==> src/rtl/cpu_ctrl_pkg.sv <==
// cpu_ctrl_pkg: WISC opcode and controller state encodings shared by the control FSM.
// Rev 1.0
`default_nettype none

package cpu_ctrl_pkg;

    typedef enum logic [3:0] {
        OP_ADD    = 4'b0000,
        OP_SUB    = 4'b0001,
        OP_RED    = 4'b0010,
        OP_XOR    = 4'b0011,
        OP_SLL    = 4'b0100,
        OP_SRA    = 4'b0101,
        OP_ROR    = 4'b0110,
        OP_PADDSB = 4'b0111,
        OP_LW     = 4'b1000,
        OP_SW     = 4'b1001,
        OP_LLB    = 4'b1010,
        OP_LHB    = 4'b1011,
        OP_B      = 4'b1100,
        OP_BR     = 4'b1101,
        OP_PCS    = 4'b1110,
        OP_HLT    = 4'b1111
    } opcode_e;

    typedef enum logic [2:0] {
        S_FETCH  = 3'd0,
        S_DECODE = 3'd1,
        S_EXEC   = 3'd2,
        S_MEM    = 3'd3,
        S_WB     = 3'd4,
        S_HALT   = 3'd5
    } state_e;

    localparam logic [1:0] WB_ALU = 2'd0;
    localparam logic [1:0] WB_MEM = 2'd1;
    localparam logic [1:0] WB_PC2 = 2'd2;

endpackage

`default_nettype wire

==> src/rtl/cpu_op_decode.sv <==
// cpu_op_decode: combinational opcode-to-instruction-class decoder.
// Rev 1.0
`default_nettype none

module cpu_op_decode
    import cpu_ctrl_pkg::*;
(
    input  opcode_e opcode,
    output logic    is_alu,
    output logic    sets_flags,
    output logic    is_mem,
    output logic    is_branch,
    output logic    is_pcs,
    output logic    is_hlt
);

    always_comb begin
        is_alu     = 1'b0;
        sets_flags = 1'b0;
        is_mem     = 1'b0;
        is_branch  = 1'b0;
        is_pcs     = 1'b0;
        is_hlt     = 1'b0;
        case (opcode)
            OP_ADD, OP_SUB, OP_XOR, OP_SLL, OP_SRA, OP_ROR: begin
                is_alu     = 1'b1;
                sets_flags = 1'b1;
            end
            OP_RED, OP_PADDSB, OP_LLB, OP_LHB: is_alu    = 1'b1;
            OP_LW, OP_SW:                      is_mem    = 1'b1;
            OP_B, OP_BR:                       is_branch = 1'b1;
            OP_PCS:                            is_pcs    = 1'b1;
            OP_HLT:                            is_hlt    = 1'b1;
            default: ;
        endcase
    end

endmodule

`default_nettype wire

==> src/rtl/cpu_ctrl_fsm.sv <==
// cpu_ctrl_fsm: multi-cycle WISC control FSM (FETCH/DECODE/EXEC/MEM/WB/HALT).
// Rev 1.0 -- optional stall counter output enabled by CPU_CTRL_STALL_CNT_EN.
`default_nettype none

module cpu_ctrl_fsm
    import cpu_ctrl_pkg::*;
(
    input  logic        clk,
    input  logic        rst_n,
    input  logic [3:0]  opcode,
    input  logic        mem_ready,
    input  logic        branch_taken,
    output logic        pc_we,
    output logic        ir_we,
    output logic        reg_we,
    output logic        mem_re,
    output logic        mem_we,
    output logic        flag_we,
    output logic [1:0]  wb_sel,
    output logic        hlt,
    output logic [2:0]  state
`ifdef CPU_CTRL_STALL_CNT_EN
    ,
    output logic [15:0] stall_cnt
`endif
);

    state_e  cur_state;
    state_e  nxt_state;
    opcode_e op_q;
    opcode_e dec_op;
    logic    is_alu;
    logic    sets_flags;
    logic    is_mem;
    logic    is_branch;
    logic    is_pcs;
    logic    is_hlt;

    // The live IR opcode is only consulted in DECODE; every later state uses the latched copy.
    assign dec_op = (cur_state == S_DECODE) ? opcode_e'(opcode) : op_q;

    cpu_op_decode u_dec (
        .opcode     (dec_op),
        .is_alu     (is_alu),
        .sets_flags (sets_flags),
        .is_mem     (is_mem),
        .is_branch  (is_branch),
        .is_pcs     (is_pcs),
        .is_hlt     (is_hlt)
    );

    always_ff @(posedge clk or negedge rst_n) begin
        if (!rst_n) begin
            cur_state <= S_FETCH;
            op_q      <= OP_ADD;
        end else begin
            cur_state <= nxt_state;
            if (cur_state == S_DECODE) begin
                op_q <= opcode_e'(opcode);
            end
        end
    end

    always_comb begin
        nxt_state = cur_state;
        pc_we     = 1'b0;
        ir_we     = 1'b0;
        reg_we    = 1'b0;
        mem_re    = 1'b0;
        mem_we    = 1'b0;
        flag_we   = 1'b0;
        wb_sel    = WB_ALU;
        hlt       = 1'b0;
        // Outputs are held low for as long as reset is asserted, not just after the next edge.
        if (rst_n) begin
            case (cur_state)
                S_FETCH: begin
                    mem_re = 1'b1;
                    if (mem_ready) begin
                        ir_we     = 1'b1;
                        pc_we     = 1'b1;
                        nxt_state = S_DECODE;
                    end
                end
                S_DECODE: nxt_state = is_hlt ? S_HALT : S_EXEC;
                S_EXEC: begin
                    flag_we = sets_flags;
                    if (is_mem) begin
                        nxt_state = S_MEM;
                    end else if (is_branch) begin
                        pc_we     = branch_taken;
                        nxt_state = S_FETCH;
                    end else if (is_alu || is_pcs) begin
                        nxt_state = S_WB;
                    end else begin
                        nxt_state = S_FETCH;
                    end
                end
                S_MEM: begin
                    mem_re = (op_q == OP_LW);
                    mem_we = (op_q != OP_LW);
                    if (mem_ready) begin
                        nxt_state = (op_q == OP_LW) ? S_WB : S_FETCH;
                    end
                end
                S_WB: begin
                    reg_we    = 1'b1;
                    nxt_state = S_FETCH;
                    if (op_q == OP_LW) begin
                        wb_sel = WB_MEM;
                    end else if (op_q == OP_PCS) begin
                        wb_sel = WB_PC2;
                    end
                end
                S_HALT: hlt = 1'b1;
                default: nxt_state = S_FETCH;
            endcase
        end
    end

    assign state = cur_state;

`ifdef CPU_CTRL_STALL_CNT_EN
    always_ff @(posedge clk or negedge rst_n) begin
        if (!rst_n) begin
            stall_cnt <= 16'd0;
        end else if ((cur_state == S_FETCH || cur_state == S_MEM) && !mem_ready
                     && stall_cnt != 16'hFFFF) begin
            stall_cnt <= stall_cnt + 16'd1;
        end
    end
`endif

endmodule

`default_nettype wire

==> config.mk <==
export PLATFORM = ihp-sg13g2
export DESIGN_NAME = cpu_ctrl_fsm
export DESIGN_NICKNAME = d
export VERILOG_FILES = /design/src/rtl/cpu_ctrl_pkg.sv /design/src/rtl/cpu_op_decode.sv /design/src/rtl/cpu_ctrl_fsm.sv
export SDC_FILE = /design/constraint.sdc
export NUM_CORES = 1
export LEC_CHECK = 0
export BUFFER_PORTS_ARGS = -buffer_cell sg13g2_buf_2
export CAP_MARGIN = 20
export CORE_AREA = 24 24 87 90
export CTS_CLUSTER_DIAMETER = 120
export DETAILED_ROUTE_END_ITERATION = 7
export DIE_AREA = 0 0 111 114
export GPL_ROUTABILITY_DRIVEN = 0
export GPL_TIMING_DRIVEN = 0
export PLACE_DENSITY = 0.56
export SLEW_MARGIN = 0
export SYNTH_ARGS = -nofsm -noshare
export SYNTH_HDL_FRONTEND = slang
export SYNTH_SLANG_ARGS = --single-unit
export TNS_END_PERCENT = 10
==> constraint.sdc <==
create_clock -name clk -period 1 [get_ports clk]
set_input_delay 0.05 -clock clk [delete_from_list [all_inputs] [get_ports clk]]
set_output_delay 0.05 -clock clk [all_outputs]
set_load 0.03 [all_outputs]
==> ihp-sg13g2_excerpts/config.mk <==
# From ihp-sg13g2/config.mk (excerpt)
# A value set with ?= is a default, which the design's own settings replace.
export DONT_USE_CELLS += \
sg13g2_lgcp_1 \
sg13g2_sighold \
sg13g2_slgcp_1 \
sg13g2_dfrbp_2
export IO_PLACER_V ?= Metal2
export IO_PLACER_H ?= Metal3
export CORE_MARGIN ?= 17.5
export PLACE_DENSITY ?= 0.65
export MIN_ROUTING_LAYER    ?= Metal2
export MAX_ROUTING_LAYER    ?= Metal5
==> ihp-sg13g2_excerpts/tech.lef <==
# From ihp-sg13g2/lef/sg13g2_tech.lef (excerpt)
LAYER Metal2
  TYPE ROUTING ;
  DIRECTION VERTICAL ;
  PITCH 0.48 ;
  WIDTH 0.20 ;
END Metal2
LAYER Metal3
  TYPE ROUTING ;
  DIRECTION HORIZONTAL ;
  PITCH 0.42 ;
  WIDTH 0.20 ;
END Metal3
LAYER Metal4
  TYPE ROUTING ;
  DIRECTION VERTICAL ;
  PITCH 0.48 ;
  WIDTH 0.20 ;
END Metal4
LAYER Metal5
  TYPE ROUTING ;
  DIRECTION HORIZONTAL ;
  PITCH 0.42 ;
  WIDTH 0.20 ;
END Metal5
# From ihp-sg13g2/lef/sg13g2_stdcell.lef (excerpt)
SITE CoreSite
  CLASS CORE ;
  SIZE 0.48 BY 3.78 ;
END CoreSite
==> ihp-sg13g2_excerpts/setRC.tcl <==
# From ihp-sg13g2/setRC.tcl (excerpt)
# Resistance in kohm and capacitance in pF, per um of wire. Final timing uses extracted values instead.
set_layer_rc -layer Metal2 -resistance 2.53519E-03 -capacitance 1.69121E-04
set_layer_rc -layer Metal3 -resistance 1.54329E-03 -capacitance 1.82832E-04
set_layer_rc -layer Metal4 -resistance 6.31424E-04 -capacitance 1.66454E-04
set_layer_rc -layer Metal5 -resistance 6.84051E-04 -capacitance 8.57431E-05
set_wire_rc -signal -resistance 2.07259E-03 -capacitance 1.73072E-04
set_wire_rc -clock -resistance 2.48603E-03 -capacitance 1.44812E-04
==> ihp-sg13g2_excerpts/cells.lib <==
/* Parts of the Liberty data used for synthesis and timing (excerpt, values as in the source). It
   holds, for a selection of cell families, the type with the most instances after synthesis of the
   first run. Some cells of the worst setup path after synthesis of the first run are included. Some
   of that path's arcs have their delay table, in full. Of an arc's conditions, only those that set
   its delay on the path are kept. Other cells, attributes and tables are omitted. */
/* ihp-sg13g2/lib/sg13g2_stdcell_typ_1p20V_25C.lib */
library (sg13g2_stdcell_typ_1p20V_25C) {
  delay_model : table_lookup;
  capacitive_load_unit (1,pf);
  leakage_power_unit : "1pW";
  time_unit : "1ns";
  voltage_unit : "1V";
  nom_temperature : 25;
  nom_voltage : 1.2;
  operating_conditions (sg13g2_stdcell_typ_1p20V_25C) {
    process : 1;
    temperature : 25;
    voltage : 1.2;
  }
  lu_table_template (TIMING_DELAY_7x7ds1) {
    variable_1 : input_net_transition;
    variable_2 : total_output_net_capacitance;
  }
  cell (sg13g2_a21o_1) {
    area : 12.7008;
    pin (X) {
      direction : "output";
      function : "((A1*A2)+B1)";
      max_capacitance : 0.3;
      timing () {
        related_pin : "B1";
        timing_sense : positive_unate;
        timing_type : combinational;
        when : "(A1 * !A2)";
        cell_rise (TIMING_DELAY_7x7ds1) {
          index_1 ("0.0186, 0.0966, 0.174, 0.3294, 0.6408, 1.263, 2.5074");
          index_2 ("0.001, 0.0234, 0.039, 0.0648, 0.108, 0.18, 0.3");
          values ( \
            "0.0528939, 0.119182, 0.162454, 0.234033, 0.353477, 0.552233, 0.883901", \
            "0.0869486, 0.154797, 0.198204, 0.269648, 0.389098, 0.588219, 0.919637", \
            "0.1082, 0.178382, 0.221807, 0.293328, 0.412742, 0.611809, 0.94361", \
            "0.137853, 0.21279, 0.256154, 0.327663, 0.447181, 0.64617, 0.977618", \
            "0.178423, 0.263195, 0.306937, 0.377996, 0.497731, 0.696729, 1.02797", \
            "0.22932, 0.331993, 0.376173, 0.446838, 0.56613, 0.765371, 1.09687", \
            "0.294517, 0.42102, 0.470715, 0.5439, 0.663556, 0.86313, 1.19448" \
          );
        }
      }
    }
    pin (A1) {
      direction : "input";
      capacitance : 0.00271758;
    }
    pin (A2) {
      direction : "input";
      capacitance : 0.00280734;
    }
    pin (B1) {
      direction : "input";
      capacitance : 0.00263163;
    }
  }
  cell (sg13g2_a21oi_1) {
    area : 9.072;
    cell_leakage_power : 114.477;
    pin (Y) {
      direction : "output";
      function : "!((A1*A2)+B1)";
      max_capacitance : 0.3;
    }
    pin (A1) {
      direction : "input";
      capacitance : 0.00301392;
    }
    pin (A2) {
      direction : "input";
      capacitance : 0.00304949;
    }
    pin (B1) {
      direction : "input";
      capacitance : 0.00287829;
    }
  }
  cell (sg13g2_buf_16) {
    area : 45.36;
    pin (X) {
      direction : "output";
      function : "A";
      max_capacitance : 4.8;
      timing () {
        related_pin : "A";
        timing_sense : positive_unate;
        timing_type : combinational;
        cell_fall (TIMING_DELAY_7x7ds1) {
          index_1 ("0.0186, 0.0966, 0.174, 0.3294, 0.6408, 1.263, 2.5074");
          index_2 ("0.001, 0.3744, 0.624, 1.0368, 1.728, 2.88, 4.8");
          values ( \
            "0.0631229, 0.12956, 0.165312, 0.223308, 0.320019, 0.480939, 0.749005", \
            "0.100157, 0.167888, 0.203552, 0.261638, 0.358405, 0.519348, 0.78702", \
            "0.124746, 0.194519, 0.230303, 0.288416, 0.385101, 0.546034, 0.813954", \
            "0.160312, 0.234926, 0.270804, 0.328902, 0.425571, 0.586231, 0.854067", \
            "0.208986, 0.292811, 0.329244, 0.386726, 0.482565, 0.643289, 0.910704", \
            "0.26891, 0.367907, 0.406347, 0.464199, 0.560185, 0.719694, 0.985989", \
            "0.346639, 0.465055, 0.50836, 0.569306, 0.66554, 0.826143, 1.0922" \
          );
        }
      }
    }
    pin (A) {
      direction : "input";
      capacitance : 0.0170499;
    }
  }
  cell (sg13g2_dfrbpq_1) {
    area : 48.9888;
    cell_leakage_power : 510.516;
    pin (Q) {
      direction : "output";
      function : "IQ";
      max_capacitance : 0.3;
      timing () {
        related_pin : "CLK";
        timing_sense : non_unate;
        timing_type : rising_edge;
        cell_fall (TIMING_DELAY_7x7ds1) {
          index_1 ("0.0186, 0.0966, 0.174, 0.3294, 0.6408, 1.263, 2.5074");
          index_2 ("0.001, 0.0234, 0.039, 0.0648, 0.108, 0.18, 0.3");
          values ( \
            "0.154285, 0.209118, 0.243731, 0.300859, 0.396453, 0.555453, 0.820278", \
            "0.191894, 0.246853, 0.281603, 0.338701, 0.434144, 0.593605, 0.857955", \
            "0.217177, 0.272107, 0.306819, 0.363899, 0.459339, 0.618299, 0.883161", \
            "0.253708, 0.308658, 0.343414, 0.400468, 0.495945, 0.654813, 0.919667", \
            "0.304544, 0.359502, 0.394272, 0.451322, 0.546755, 0.705678, 0.97054", \
            "0.373717, 0.428682, 0.463415, 0.520528, 0.615938, 0.774976, 1.03977", \
            "0.460282, 0.51517, 0.549932, 0.607023, 0.702482, 0.861511, 1.12629" \
          );
        }
      }
    }
    pin (CLK) {
      direction : "input";
      capacitance : 0.00276968;
    }
    pin (D) {
      direction : "input";
      capacitance : 0.00141962;
    }
    pin (RESET_B) {
      direction : "input";
      capacitance : 0.00508666;
    }
    ff (IQ,IQN) {
      clear : "RESET_B'";
      clocked_on : "CLK";
      next_state : "D";
    }
  }
  cell (sg13g2_o21ai_1) {
    area : 9.072;
    cell_leakage_power : 126.64;
    pin (Y) {
      direction : "output";
      function : "!((A1+A2)*B1)";
      max_capacitance : 0.3;
    }
    pin (A1) {
      direction : "input";
      capacitance : 0.00337155;
    }
    pin (A2) {
      direction : "input";
      capacitance : 0.0033406;
    }
    pin (B1) {
      direction : "input";
      capacitance : 0.00320963;
    }
  }
}
Use of the excerpt's cells after synthesis of the first run
- cells by type (library cell ; number ; total area (um^2)):
    dfrbpq_1 ; 7 ; 342.9
    a21oi_1 ; 7 ; 63.5
    o21ai_1 ; 6 ; 54.4
    a21o_1 ; 2 ; 25.4
    buf_16 ; 1 ; 45.4
    types not in the excerpt (20) ; 45 ; 480.7
    all cells ; 68 ; 1012.4

Cell delays on the worst setup path before layout of the first run
OpenSTA, ideal clock, no wires.
- path kind: flip-flop to output port
- launch clock arrival: 0.0000 ns
- arc by arc (library cell ; timing arc ; edges ; input slew (ns) ; load capacitance (pF) ; arc delay (ns) ; output arrival (ns)):
    dfrbpq_1 ; CLK to Q ; rise to fall ; 0.0000 ; 0.0468 ; 0.2519 ; 0.2519
    buf_16 ; A to X ; fall to fall ; 0.1482 ; 0.0367 ; 0.1232 ; 0.3751
    inv_2 ; A to Y ; fall to rise ; 0.0279 ; 0.0240 ; 0.0546 ; 0.4297
    nand2_2 ; A to Y ; rise to fall ; 0.0566 ; 0.0091 ; 0.0576 ; 0.4873
    nor3_1 ; B to Y ; fall to rise ; 0.0459 ; 0.0327 ; 0.3618 ; 0.8491
    a21o_1 ; B1 to X ; rise to rise ; 0.4356 ; 0.0300 ; 0.2484 ; 1.0975
- arrival time: 1.0975 ns
- required time: 0.9500 ns
- path slack: -0.1475 ns

==> results of run 1 <==
[layout by cell type, fill, tap and decap left out, drive strengths merged, types with 2 or more instances in the layout]
cell type,count
a21o,2
a21oi,7
a22oi,2
and2,2
and4,2
buf,40
dfrbpq,7
inv,8
mux2,4
nand2,4
nand2b,4
nand3b,2
nor2,4
nor2b,3
nor3,5
o21ai,6
xnor2,2
[critical path: cells and delay by family (launching register included)]
| kind | cells | cell delay [ps] |
|---|---|---|
| multiplexers | 1 | 180 |
| flip-flops | 1 | 210 |
| AND/OR/NAND/NOR | 2 | 130 |
| buffers and inverters | 3 | 260 |
| AO/OA/AOI/OAI | 1 | 140 |
[kinds of logic (layout without fill, tap and decap cells)]
logic type | after synthesis | after routing | share of synthesized area
AND/OR/NAND/NOR | 30 | 30 | 0.306
flip-flops | 7 | 7 | 0.339
XOR/XNOR | 2 | 2 | 0.0287
multiplexers | 4 | 4 | 0.0789
AO/OA/AOI/OAI | 17 | 17 | 0.163
buffers and inverters | 8 | 48 | 0.0842
[through the flow]
| step | utilization | total power [uW] | setup WS [ps] | hold slack (ps) |
|---|---|---|---|---|
| 2_1_floorplan | - | 1360 | -103 | 147 |
| 3_3_place_gp | 0.314 | 1590 | -76.0 | 260 |
| 6_report | 0.366 | 1860 | -111 | 105 |
| 3_5_place_dp | 0.324 | 1600 | -293 | 257 |
| 5_1_grt | 0.366 | 1990 | -182 | 91.7 |
| 4_1_cts | 0.351 | 1800 | -151 | 100 |
[repair_timing]
action                                  4_1_cts  5_1_grt
resized for setup                            14        6
gates cloned                                  0        0
setup buffers                                 6        8
hold endpoints to repair                      0        0
pin swaps                                     4        5
endpoints found under the setup margin       16       10
[state kept, by name (all words and copies together) (netlist names)]
signal and count:
op_q 4, state 3
[power breakdown]
part | total [uW] | internal [uW] | switching (uW)
logic | 1030 | 515 | 518
clock network | 121 | 62.0 | 59.0
registers | 708 | 584 | 124
[final timing paths]
kind,endpoint,slack (ps),cells after the start
worst max-delay path,pc_we,-110,7
worst min-delay path,op_q[0]$_DFF_PN0_,100,2
worst max register to register,op_q[1]$_DFF_PN0_,50,7
worst min register to register,state[1]$_DFFE_PN0P_,360,2
max in group asynchronous,op_q[1]$_DFF_PN0_,700,2
min in group asynchronous,op_q[2]$_DFF_PN0_,250,2
[layer usage]
layer | global-route usage | part of all wire
Metal2 | 0.0748 | 0.52
Metal3 | 0.0458 | 0.45
Metal4 | 0 | 0.026
Metal5 | 0 | 0
[layout make-up]
class / instances / area, sq um
Clock buffer: 3 / 27.2
Clock inverter: 1 / 5.44
Fill cell: 255 / 2410
Inverter: 7 / 41.7
Multi-Input combinational cell: 53 / 608
Sequential cell: 7 / 348
Timing Repair Buffer: 37 / 363
==> results.py, run 1 <==
metrics = {
    "detailed_routing": {
        "dr_wl_metal3_mm": 1.17,
        "dr.pass1.iters": 5,
        "wl_metal2_mm": 1.37,
        "drc": 0,
        "postRouteAntennaNets": 0,
        "via_count": 632,
        "drt_iter0_markers": 80,
        "route.metal4.wl_um": 69,
        "wl_per_cell_um": 24.1,
        "wl_mm": 2.61,
        "via_per_inst": 5.85,
    },
    "power_and_ir_drop": {
        "powerDensity_nw_per_um2": 1340,
        "p_leak_uw": 0.159,
        "ir_worst_vdd_mv": 6.56,
    },
    "floorplanning": {
        "die_h_um": 114,
        "die_x_um": 111,
        "pin_count": 20,
        "dieArea_sq_um": 12700,
        "start_util": 0.266,
        "rows": 16,
        "coreArea_sq_um": 3800,
        "tapCellCount": 0,
    },
    "clocking": {
        "cts_tree": "built",
        "cts_max_level": 1,
        "cts-root-buf": "buf_2",
        "cts_inserted_buffers": 3,
        "worstSkewPairLatency_ps": 150,
        "clock-sinks": 7,
        "holdBufCountCts": 0,
        "cts_max_path_buffers": 2,
        "clkTransAtPathRegs_ps": 40,
    },
    "synthesis": {
        "synth_fp_nets": 76,
        "ys.flop_type": "dfrbpq_1",
        "syn_inst": 68,
        "ys_warn_count": 1,
        "synth_area_per_cell_sq_um": 14.9,
        "synthDistinctLibCells": 25,
        "synth_top_area_cell": "dfrbpq_1",
        "ys_seq_area_frac": 0.339,
        "synth.area.top_cells": "dfrbpq_1, mux2_2, a21oi_1",
        "synth_commonest_cells": "a21oi_1, dfrbpq_1, inv_1, o21ai_1, nor3_1",
        "ys_seq_elements": 7,
        "synth.top_cell.area_share": 0.339,
        "syn_area_sq_um": 1010,
    },
    "timing": {
        "timing.final.crit_period_ps": 1110,
        "skew_ps": 2.52,
        "maxSlewHeadroom": 0.915,
        "worst_pin_slew_ps": 214,
        "clock.fmax_ghz": 0.900,
        "final.setup.worst_slack_ps": -111,
        "fanout_violations": 0,
        "hold_violations": 0,
        "drv_slew": 0,
        "rsz0062_at_grt": "yes",
        "finalSetupTns_ps": -300,
        "min_period_over_period": 1.11,
        "setup_violations": 5,
    },
    "finish": {
        "diodes": 0,
        "drive_above_1_share": 0.426,
        "layout.nets": 117,
        "final_area_sq_um": 1390,
        "fin_cells": 108,
        "syn_to_final_growth_pct": 37.6,
    },
    "setup_path": {
        "required_ps": 950,
        "r2r_start": "state[0]$_DFFE_PN0P_",
        "crit_path_frequent_cell": "buf_8",
        "startpoint": "state[0]$_DFFE_PN0P_",
        "slowest_delay_ps": 210,
        "critical_path_class": "flip-flop to output pin",
        "critPathArrivalTime_ps": 1060,
        "endpoint_kind": "output pin",
        "startpoint_type": "flip-flop",
        "cp_max_fo": 6,
        "cp_slowest_cell": "dfrbpq_2",
        "path_cells": "buf_8 > nand2b_2 > nor2_2 > buf_2 > mux2_2 > a21o_1 > buf_8",
    },
    "placed_design": {
        "io_buffers": 19,
        "dpl.cell_count": 92,
        "hpwl_mm": 1.92,
        "dpl_cell_area_sq_um": 1230,
    },
    "global_route": {
        "grt_first_pass_wirelength_mm": 3.98,
        "grt_usage": 0.0292,
        "grt_start_max_net_pins": 9,
        "grt_pass1_vias": 652,
        "antenna_found_initial": 0,
        "overflow": 0,
    },
    "min_path": {
        "hold_start": "opcode[0]",
        "hold_path.class": "input port to flip-flop",
    },
    "job": {
        "maxCapViolCount": 0,
    },
    "run_status": {
        "violations": "setup timing",
        "status": "complete, but fails checks",
    },
}
Note: power is estimated with default switching activity, not from simulation.
==> run 2, diff against run 1 <==
Settings changed: SETUP_SLACK_MARGIN set to 0.4.
==> run 2 against run 1 <==
  * The flow still finishes with violations (setup timing)
  * Count of clock-buffer cells in the layout did not move
  * Setup slack lost 120 ps
  * Hold slack about the same
  * Routed wire length increased by 11%
  * Combinational power increased by 28%
  * Cell area increased by 13%
  * Non-clock buffer count is 8 higher
  * Flip-flop and latch count stayed put
  * Die area unchanged
  * Largest cell class unchanged
==> results.py, run 2 (synthesis results as in run 1) <==
metrics = {
    "job": {
        "maxCapViolCount": 0,
    },
    "timing": {
        "clock.fmax_ghz": 0.810,
        "timing.final.crit_period_ps": 1230,
        "fanout_violations": 0,
        "setup_violations": 11,
        "skew_ps": 3.05,
        "final.setup.worst_slack_ps": -234,
        "hold_violations": 0,
        "min_period_over_period": 1.23,
        "rsz0062_at_grt": "yes",
        "drv_slew": 0,
        "worst_pin_slew_ps": 225,
        "maxSlewHeadroom": 0.910,
    },
    "setup_path": {
        "crit_path_frequent_cell": "buf_1",
        "crit_cells": 11,
        "timing.rr.end": "op_q[0]$_DFF_PN0_",
        "critPathTopFamily": "buffers and inverters",
        "slowest_delay_ps": 210,
        "endpoint_kind": "flip-flop",
        "path_cells": "buf_16 > buf_16 > nand2b_2 > nor2_2 > buf_1 > buf_1 > buf_1 > buf_1 > buf_1 > buf_2 > mux2_2",
        "required_ps": 1040,
        "reg2reg_depth": 11,
        "cp_slowest_cell": "dfrbpq_2",
        "critPathArrivalTime_ps": 1280,
        "startpoint_type": "flip-flop",
        "r2r_start": "state[0]$_DFFE_PN0P_",
        "critical_path_class": "flip-flop to flip-flop",
        "crit_buf_inv": 8,
        "cp_max_fo": 4,
        "rrSetupSlack_ps": -230,
    },
    "detailed_routing": {
        "drc": 0,
        "wl_mm": 2.89,
        "dr.pass1.iters": 4,
        "via_per_inst": 5.77,
        "drt_iter0_markers": 58,
        "postRouteAntennaNets": 0,
        "route.metal4.wl_um": 68,
        "dr_wl_metal3_mm": 1.20,
        "wl_per_cell_um": 24.9,
        "via_count": 669,
        "wl_metal2_mm": 1.62,
    },
    "global_route": {
        "overflow": 0,
        "grt_pass1_vias": 702,
        "grt_first_pass_wirelength_mm": 4.53,
        "antenna_found_initial": 0,
        "grt_start_max_net_pins": 9,
        "grt_usage": 0.0327,
    },
    "clocking": {
        "cts_tree": "built",
        "worstSkewPairLatency_ps": 150,
        "cts_max_path_buffers": 2,
        "cts-root-buf": "buf_2",
        "clkTransAtPathRegs_ps": 50,
        "holdBufCountCts": 0,
        "cts_max_level": 1,
        "clock-sinks": 7,
        "cts_inserted_buffers": 3,
    },
    "run_status": {
        "violations": "setup timing",
        "status": "complete, but fails checks",
    },
    "power_and_ir_drop": {
        "clkPwrFrac": 0.060,
        "p_seq_frac": 0.326,
        "sw_frac_of_total": 0.369,
        "ir_worst_vdd_mv": 4.03,
        "p_comb_frac": 0.614,
        "power.internal_uw": 1360,
        "powerDensity_nw_per_um2": 1370,
        "p_sw_uw": 797,
        "p_leak_uw": 0.149,
    },
    "floorplanning": {
        "rows": 16,
        "tapCellCount": 0,
        "die_x_um": 111,
        "pin_count": 20,
        "start_util": 0.266,
        "coreArea_sq_um": 3800,
        "dieArea_sq_um": 12700,
        "die_h_um": 114,
    },
    "finish": {
        "largest_register": "op_q",
        "final_common_cell": "buf_2",
        "drive_above_1_share": 0.440,
        "syn_to_final_growth_pct": 55.9,
        "final_cell_mix": "buf_2, buf_1, inv_1, a21oi_1, o21ai_1",
        "largest_reg_flops": 4,
        "final_util": 0.415,
        "fillers": 246,
        "diodes": 0,
        "layout.nets": 125,
    },
    "placed_design": {
        "hpwl_mm": 2.10,
        "io_buffers": 19,
        "pre_cts_ws_ps": -278,
    },
    "min_path": {
        "hold_start": "opcode[0]",
        "min_to": "op_q[0]$_DFF_PN0_",
        "hold_path.class": "input port to flip-flop",
        "min_path_cells": 2,
    },
}
run 2: power by group through the flow:
stage                     Combinational (uW)  Sequential [uW]  Clock, uW
after floorplan                          623              742          0
after global placement                   855              735          0
after detailed placement                 937              693          0
after CTS                               1230              699        129
after global routing                    1420              721        143
final                                   1320              702        130
run 2: worst max-delay path by stage:
stage | startpoint | end | slack (ps)
3_3_place_gp | state[1]$_DFFE_PN0P_ | flag_we | -30
2_1_floorplan | state[0]$_DFFE_PN0P_ | flag_we | -20
5_1_grt | state[0]$_DFFE_PN0P_ | op_q[0]$_DFF_PN0_ | -300
6_report | state[0]$_DFFE_PN0P_ | op_q[0]$_DFF_PN0_ | -230
3_5_place_dp | state[0]$_DFFE_PN0P_ | flag_we | -280
4_1_cts | state[0]$_DFFE_PN0P_ | flag_we | -210
run 2: area by class of cell:
| class | count | area [sq um] | area share |
|---|---|---|---|
| multi-input cells | 53 | 631 | 0.400 |
| repair buffers | 44 | 479 | 0.303 |
| flip-flops and latches | 7 | 347 | 0.220 |
| plain buffers | 1 | 45.4 | 0.0287 |
| inverters | 7 | 43.5 | 0.0276 |
| clock buffers | 3 | 27.2 | 0.0172 |
| clock inverters | 1 | 5.44 | 0.00345 |
run 2: metal layers:
metal | GRT usage | up-vias | share of wire
Metal1 | - | 339 | -
Metal2 | 0.0902 | 314 | 0.56
Metal3 | 0.0466 | 16 | 0.42
Metal4 | 0 | 0 | 0.024
Metal5 | 0 | - | 0
run 2: stage by stage:
step,setup TNS (ps),cell area (sq um),hold WS [ps],instances,power [uW]
finish,-1400,1580,105,116,2160
global route,-2290,1580,100,116,2280
CTS,-1270,1520,105,115,2060
detailed placement,-952,1240,264,92,1630
global placement,-43.9,1200,263,87,1590
floorplan,-24.9,1030,147,68,1360
run 2: worst reg2reg max path, stage delays in order (launching register included):
cell      delay, ps
dfrbpq_2        210
buf_16           80
buf_16           60
nand2b_2         70
nor2_2           90
buf_1            90
buf_1            70
buf_1            70
buf_1            60
buf_1            60
buf_2            80
mux2_2          170
run 2: repair_timing:
item | 4_1_cts | 5_1_grt
setup endpoints to repair | 16 | 16
pin swaps | 6 | 4
gates resized for setup | 18 | 11
setup buffers | 19 | 1
==> run 3, diff against run 2 <==
Settings changed: CORE_AREA 24 24 87 90 to 18 18 81 84, DIE_AREA 0 0 111 114 to 0 0 99 102, SETUP_SLACK_MARGIN 0.4 to 0.5.
==> run 3 against run 2 <==
  * The flow still finishes with violations (setup timing)
  * Die area fell by 20%
  * First-iteration DRC count grew 38%
  * Sequential power barely moved
  * Cell count fell by 0.86%
  * Critical path type unchanged
  * Largest cell class unchanged
  * Highest routed layer unchanged
==> results.py, run 3 (synthesis results as in run 1) <==
metrics = {
    "run_status": {
        "status": "complete, but fails checks",
        "violations": "setup timing",
    },
    "finish": {
        "syn_to_final_growth_pct": 56.5,
        "final_util": 0.395,
        "final_common_cell": "buf_2",
        "multi_input_area_sq_um": 626,
        "layout.nets": 124,
        "fin_cells": 115,
        "final_cell_mix": "buf_2, buf_1, inv_1",
        "fillers": 265,
        "regArea_sq_um": 348,
        "drive_above_1_share": 0.443,
        "largest_reg_flops": 4,
        "diodes": 0,
        "largest_register": "op_q",
    },
    "power_and_ir_drop": {
        "p_leak_uw": 0.163,
        "powerDensity_nw_per_um2": 1350,
        "design_power_total_uw": 2140,
        "p_seq_frac": 0.327,
        "p_sw_uw": 775,
        "ir_worst_vdd_mv": 7.30,
        "power.internal_uw": 1370,
        "clkPwrFrac": 0.059,
        "sw_frac_of_total": 0.362,
        "p_comb_frac": 0.615,
    },
    "timing": {
        "drv_slew": 0,
        "clock.fmax_ghz": 0.827,
        "timing.final.crit_period_ps": 1210,
        "maxSlewHeadroom": 0.923,
        "min_period_over_period": 1.21,
        "rsz0062_at_grt": "yes",
        "final.setup.worst_slack_ps": -209,
        "skew_ps": 5.23,
        "worst_pin_slew_ps": 193,
        "setup_violations": 8,
        "hold_violations": 0,
        "fanout_violations": 0,
        "fin_hold_ws_ps": 111,
    },
    "detailed_routing": {
        "via_count": 650,
        "dr_wl_metal3_mm": 1.10,
        "route.metal4.wl_um": 86,
        "drt_iter0_markers": 80,
        "wl_mm": 2.68,
        "postRouteAntennaNets": 0,
        "wl_per_cell_um": 23.3,
        "dr.pass1.iters": 4,
        "wl_metal2_mm": 1.50,
        "drc": 0,
        "via_per_inst": 5.65,
    },
    "clocking": {
        "cts_max_level": 1,
        "clkTransAtPathRegs_ps": 50,
        "holdBufCountCts": 0,
        "cts-root-buf": "buf_2",
        "cts_tree": "built",
        "cts_max_path_buffers": 2,
        "cts_inserted_buffers": 3,
        "worstSkewPairLatency_ps": 150,
        "clock-sinks": 7,
    },
    "global_route": {
        "antenna_found_initial": 0,
        "grt_usage": 0.0391,
        "grt_start_max_net_pins": 9,
        "grt_first_pass_wirelength_mm": 4.28,
        "grt_pass1_vias": 690,
        "overflow": 0,
    },
    "setup_path": {
        "required_ps": 1030,
        "crit_path_frequent_cell": "buf_1",
        "slowest_delay_ps": 210,
        "cp-endpoint": "state[2]$_DFFE_PN0P_",
        "crit_buf_inv": 9,
        "timing.rr.end": "state[2]$_DFFE_PN0P_",
        "critPathTopFamily": "buffers and inverters",
        "cp_max_fo": 4,
        "path_cells": "buf_16 > buf_16 > nand2b_2 > buf_1 > buf_1 > buf_2 > buf_1 > buf_1 > buf_1 > buf_2 > a22oi_1 > a21o_1",
        "r2r_start": "state[0]$_DFFE_PN0P_",
        "crit_cells": 12,
        "startpoint": "state[0]$_DFFE_PN0P_",
        "rrSetupSlack_ps": -210,
        "endpoint_kind": "flip-flop",
        "startpoint_type": "flip-flop",
        "critPathArrivalTime_ps": 1240,
        "reg2reg_depth": 12,
        "critical_path_class": "flip-flop to flip-flop",
        "cp_slowest_cell": "dfrbpq_2",
    },
    "min_path": {
        "hold_path.class": "input port to flip-flop",
        "hold_start": "opcode[0]",
    },
    "job": {
        "maxCapViolCount": 0,
    },
    "placed_design": {
        "pre_cts_ws_ps": -223,
        "dpl.cell_count": 92,
        "io_buffers": 19,
        "hpwl_mm": 1.90,
    },
    "floorplanning": {
        "die_h_um": 102,
        "start_util": 0.252,
        "die_x_um": 99,
        "pin_count": 20,
        "dieArea_sq_um": 10100,
        "tapCellCount": 0,
        "rows": 17,
        "coreArea_sq_um": 4010,
    },
}
[run 3: changes by cell type in the layout (fill, tap and decap cells not counted), sizes merged]
cell,change
buf,-1
[run 3: power by group through the flow]
stage | Sequential, uW | Clock [uW] | Combinational (uW)
floorplan | 742 | 0 | 623
global placement | 734 | 0 | 850
detailed placement | 688 | 0 | 916
CTS | 693 | 131 | 1230
global route | 717 | 146 | 1420
finish | 700 | 126 | 1320
[run 3: routing by layer]
| layer | global-route usage | vias up | part of all wire |
|---|---|---|---|
| Metal5 | 0 | - | 0 |
| Metal2 | 0.105 | 291 | 0.56 |
| Metal4 | 0.00188 | 0 | 0.032 |
| Metal3 | 0.0550 | 18 | 0.41 |
| Metal1 | - | 341 | - |
[run 3: final cells by class]
class,count,area share
multi-input cells,53,0.395
clock inverters,1,0.00344
clock buffers,3,0.0172
flip-flops and latches,7,0.220
inverters,7,0.0275
repair buffers,43,0.308
plain buffers,1,0.0286
[run 3: timing repair]
item / CTS / global route
setup endpoints to repair: 19 / 19
hold endpoints to repair: 0 / 0
gates resized for setup: 23 / 9
gates cloned: 0 / 0
setup buffers: 18 / 1
pin swaps: 5 / 3
[run 3: stage by stage]
step	setup TNS [ps]	cell area [sq um]
after floorplan	-24.9	1030
after global placement	-48.7	1200
after CTS	-871	1530
after global routing	-1950	1580
final	-980	1580
after detailed placement	-633	1240
[run 3: how the worst min path moves through the flow]
| stage | to | slack, ps | depth (start not counted) |
|---|---|---|---|
| floorplan | op_q[0]$_DFF_PN0_ | 150 | 0 |
| finish | op_q[0]$_DFF_PN0_ | 110 | 2 |
| CTS | op_q[0]$_DFF_PN0_ | 100 | 2 |
| detailed placement | op_q[0]$_DFF_PN0_ | 260 | 2 |
| global route | op_q[0]$_DFF_PN0_ | 100 | 2 |
| global placement | op_q[0]$_DFF_PN0_ | 260 | 2 |
[run 3: worst reg2reg max path: stages (launching register included)]
cell and delay [ps]:
dfrbpq_2 210, buf_16 80, buf_16 60, nand2b_2 60, buf_1 80, buf_1 60
buf_2 70, buf_1 60, buf_1 60, buf_1 70, buf_2 80, a22oi_1 100
a21o_1 90
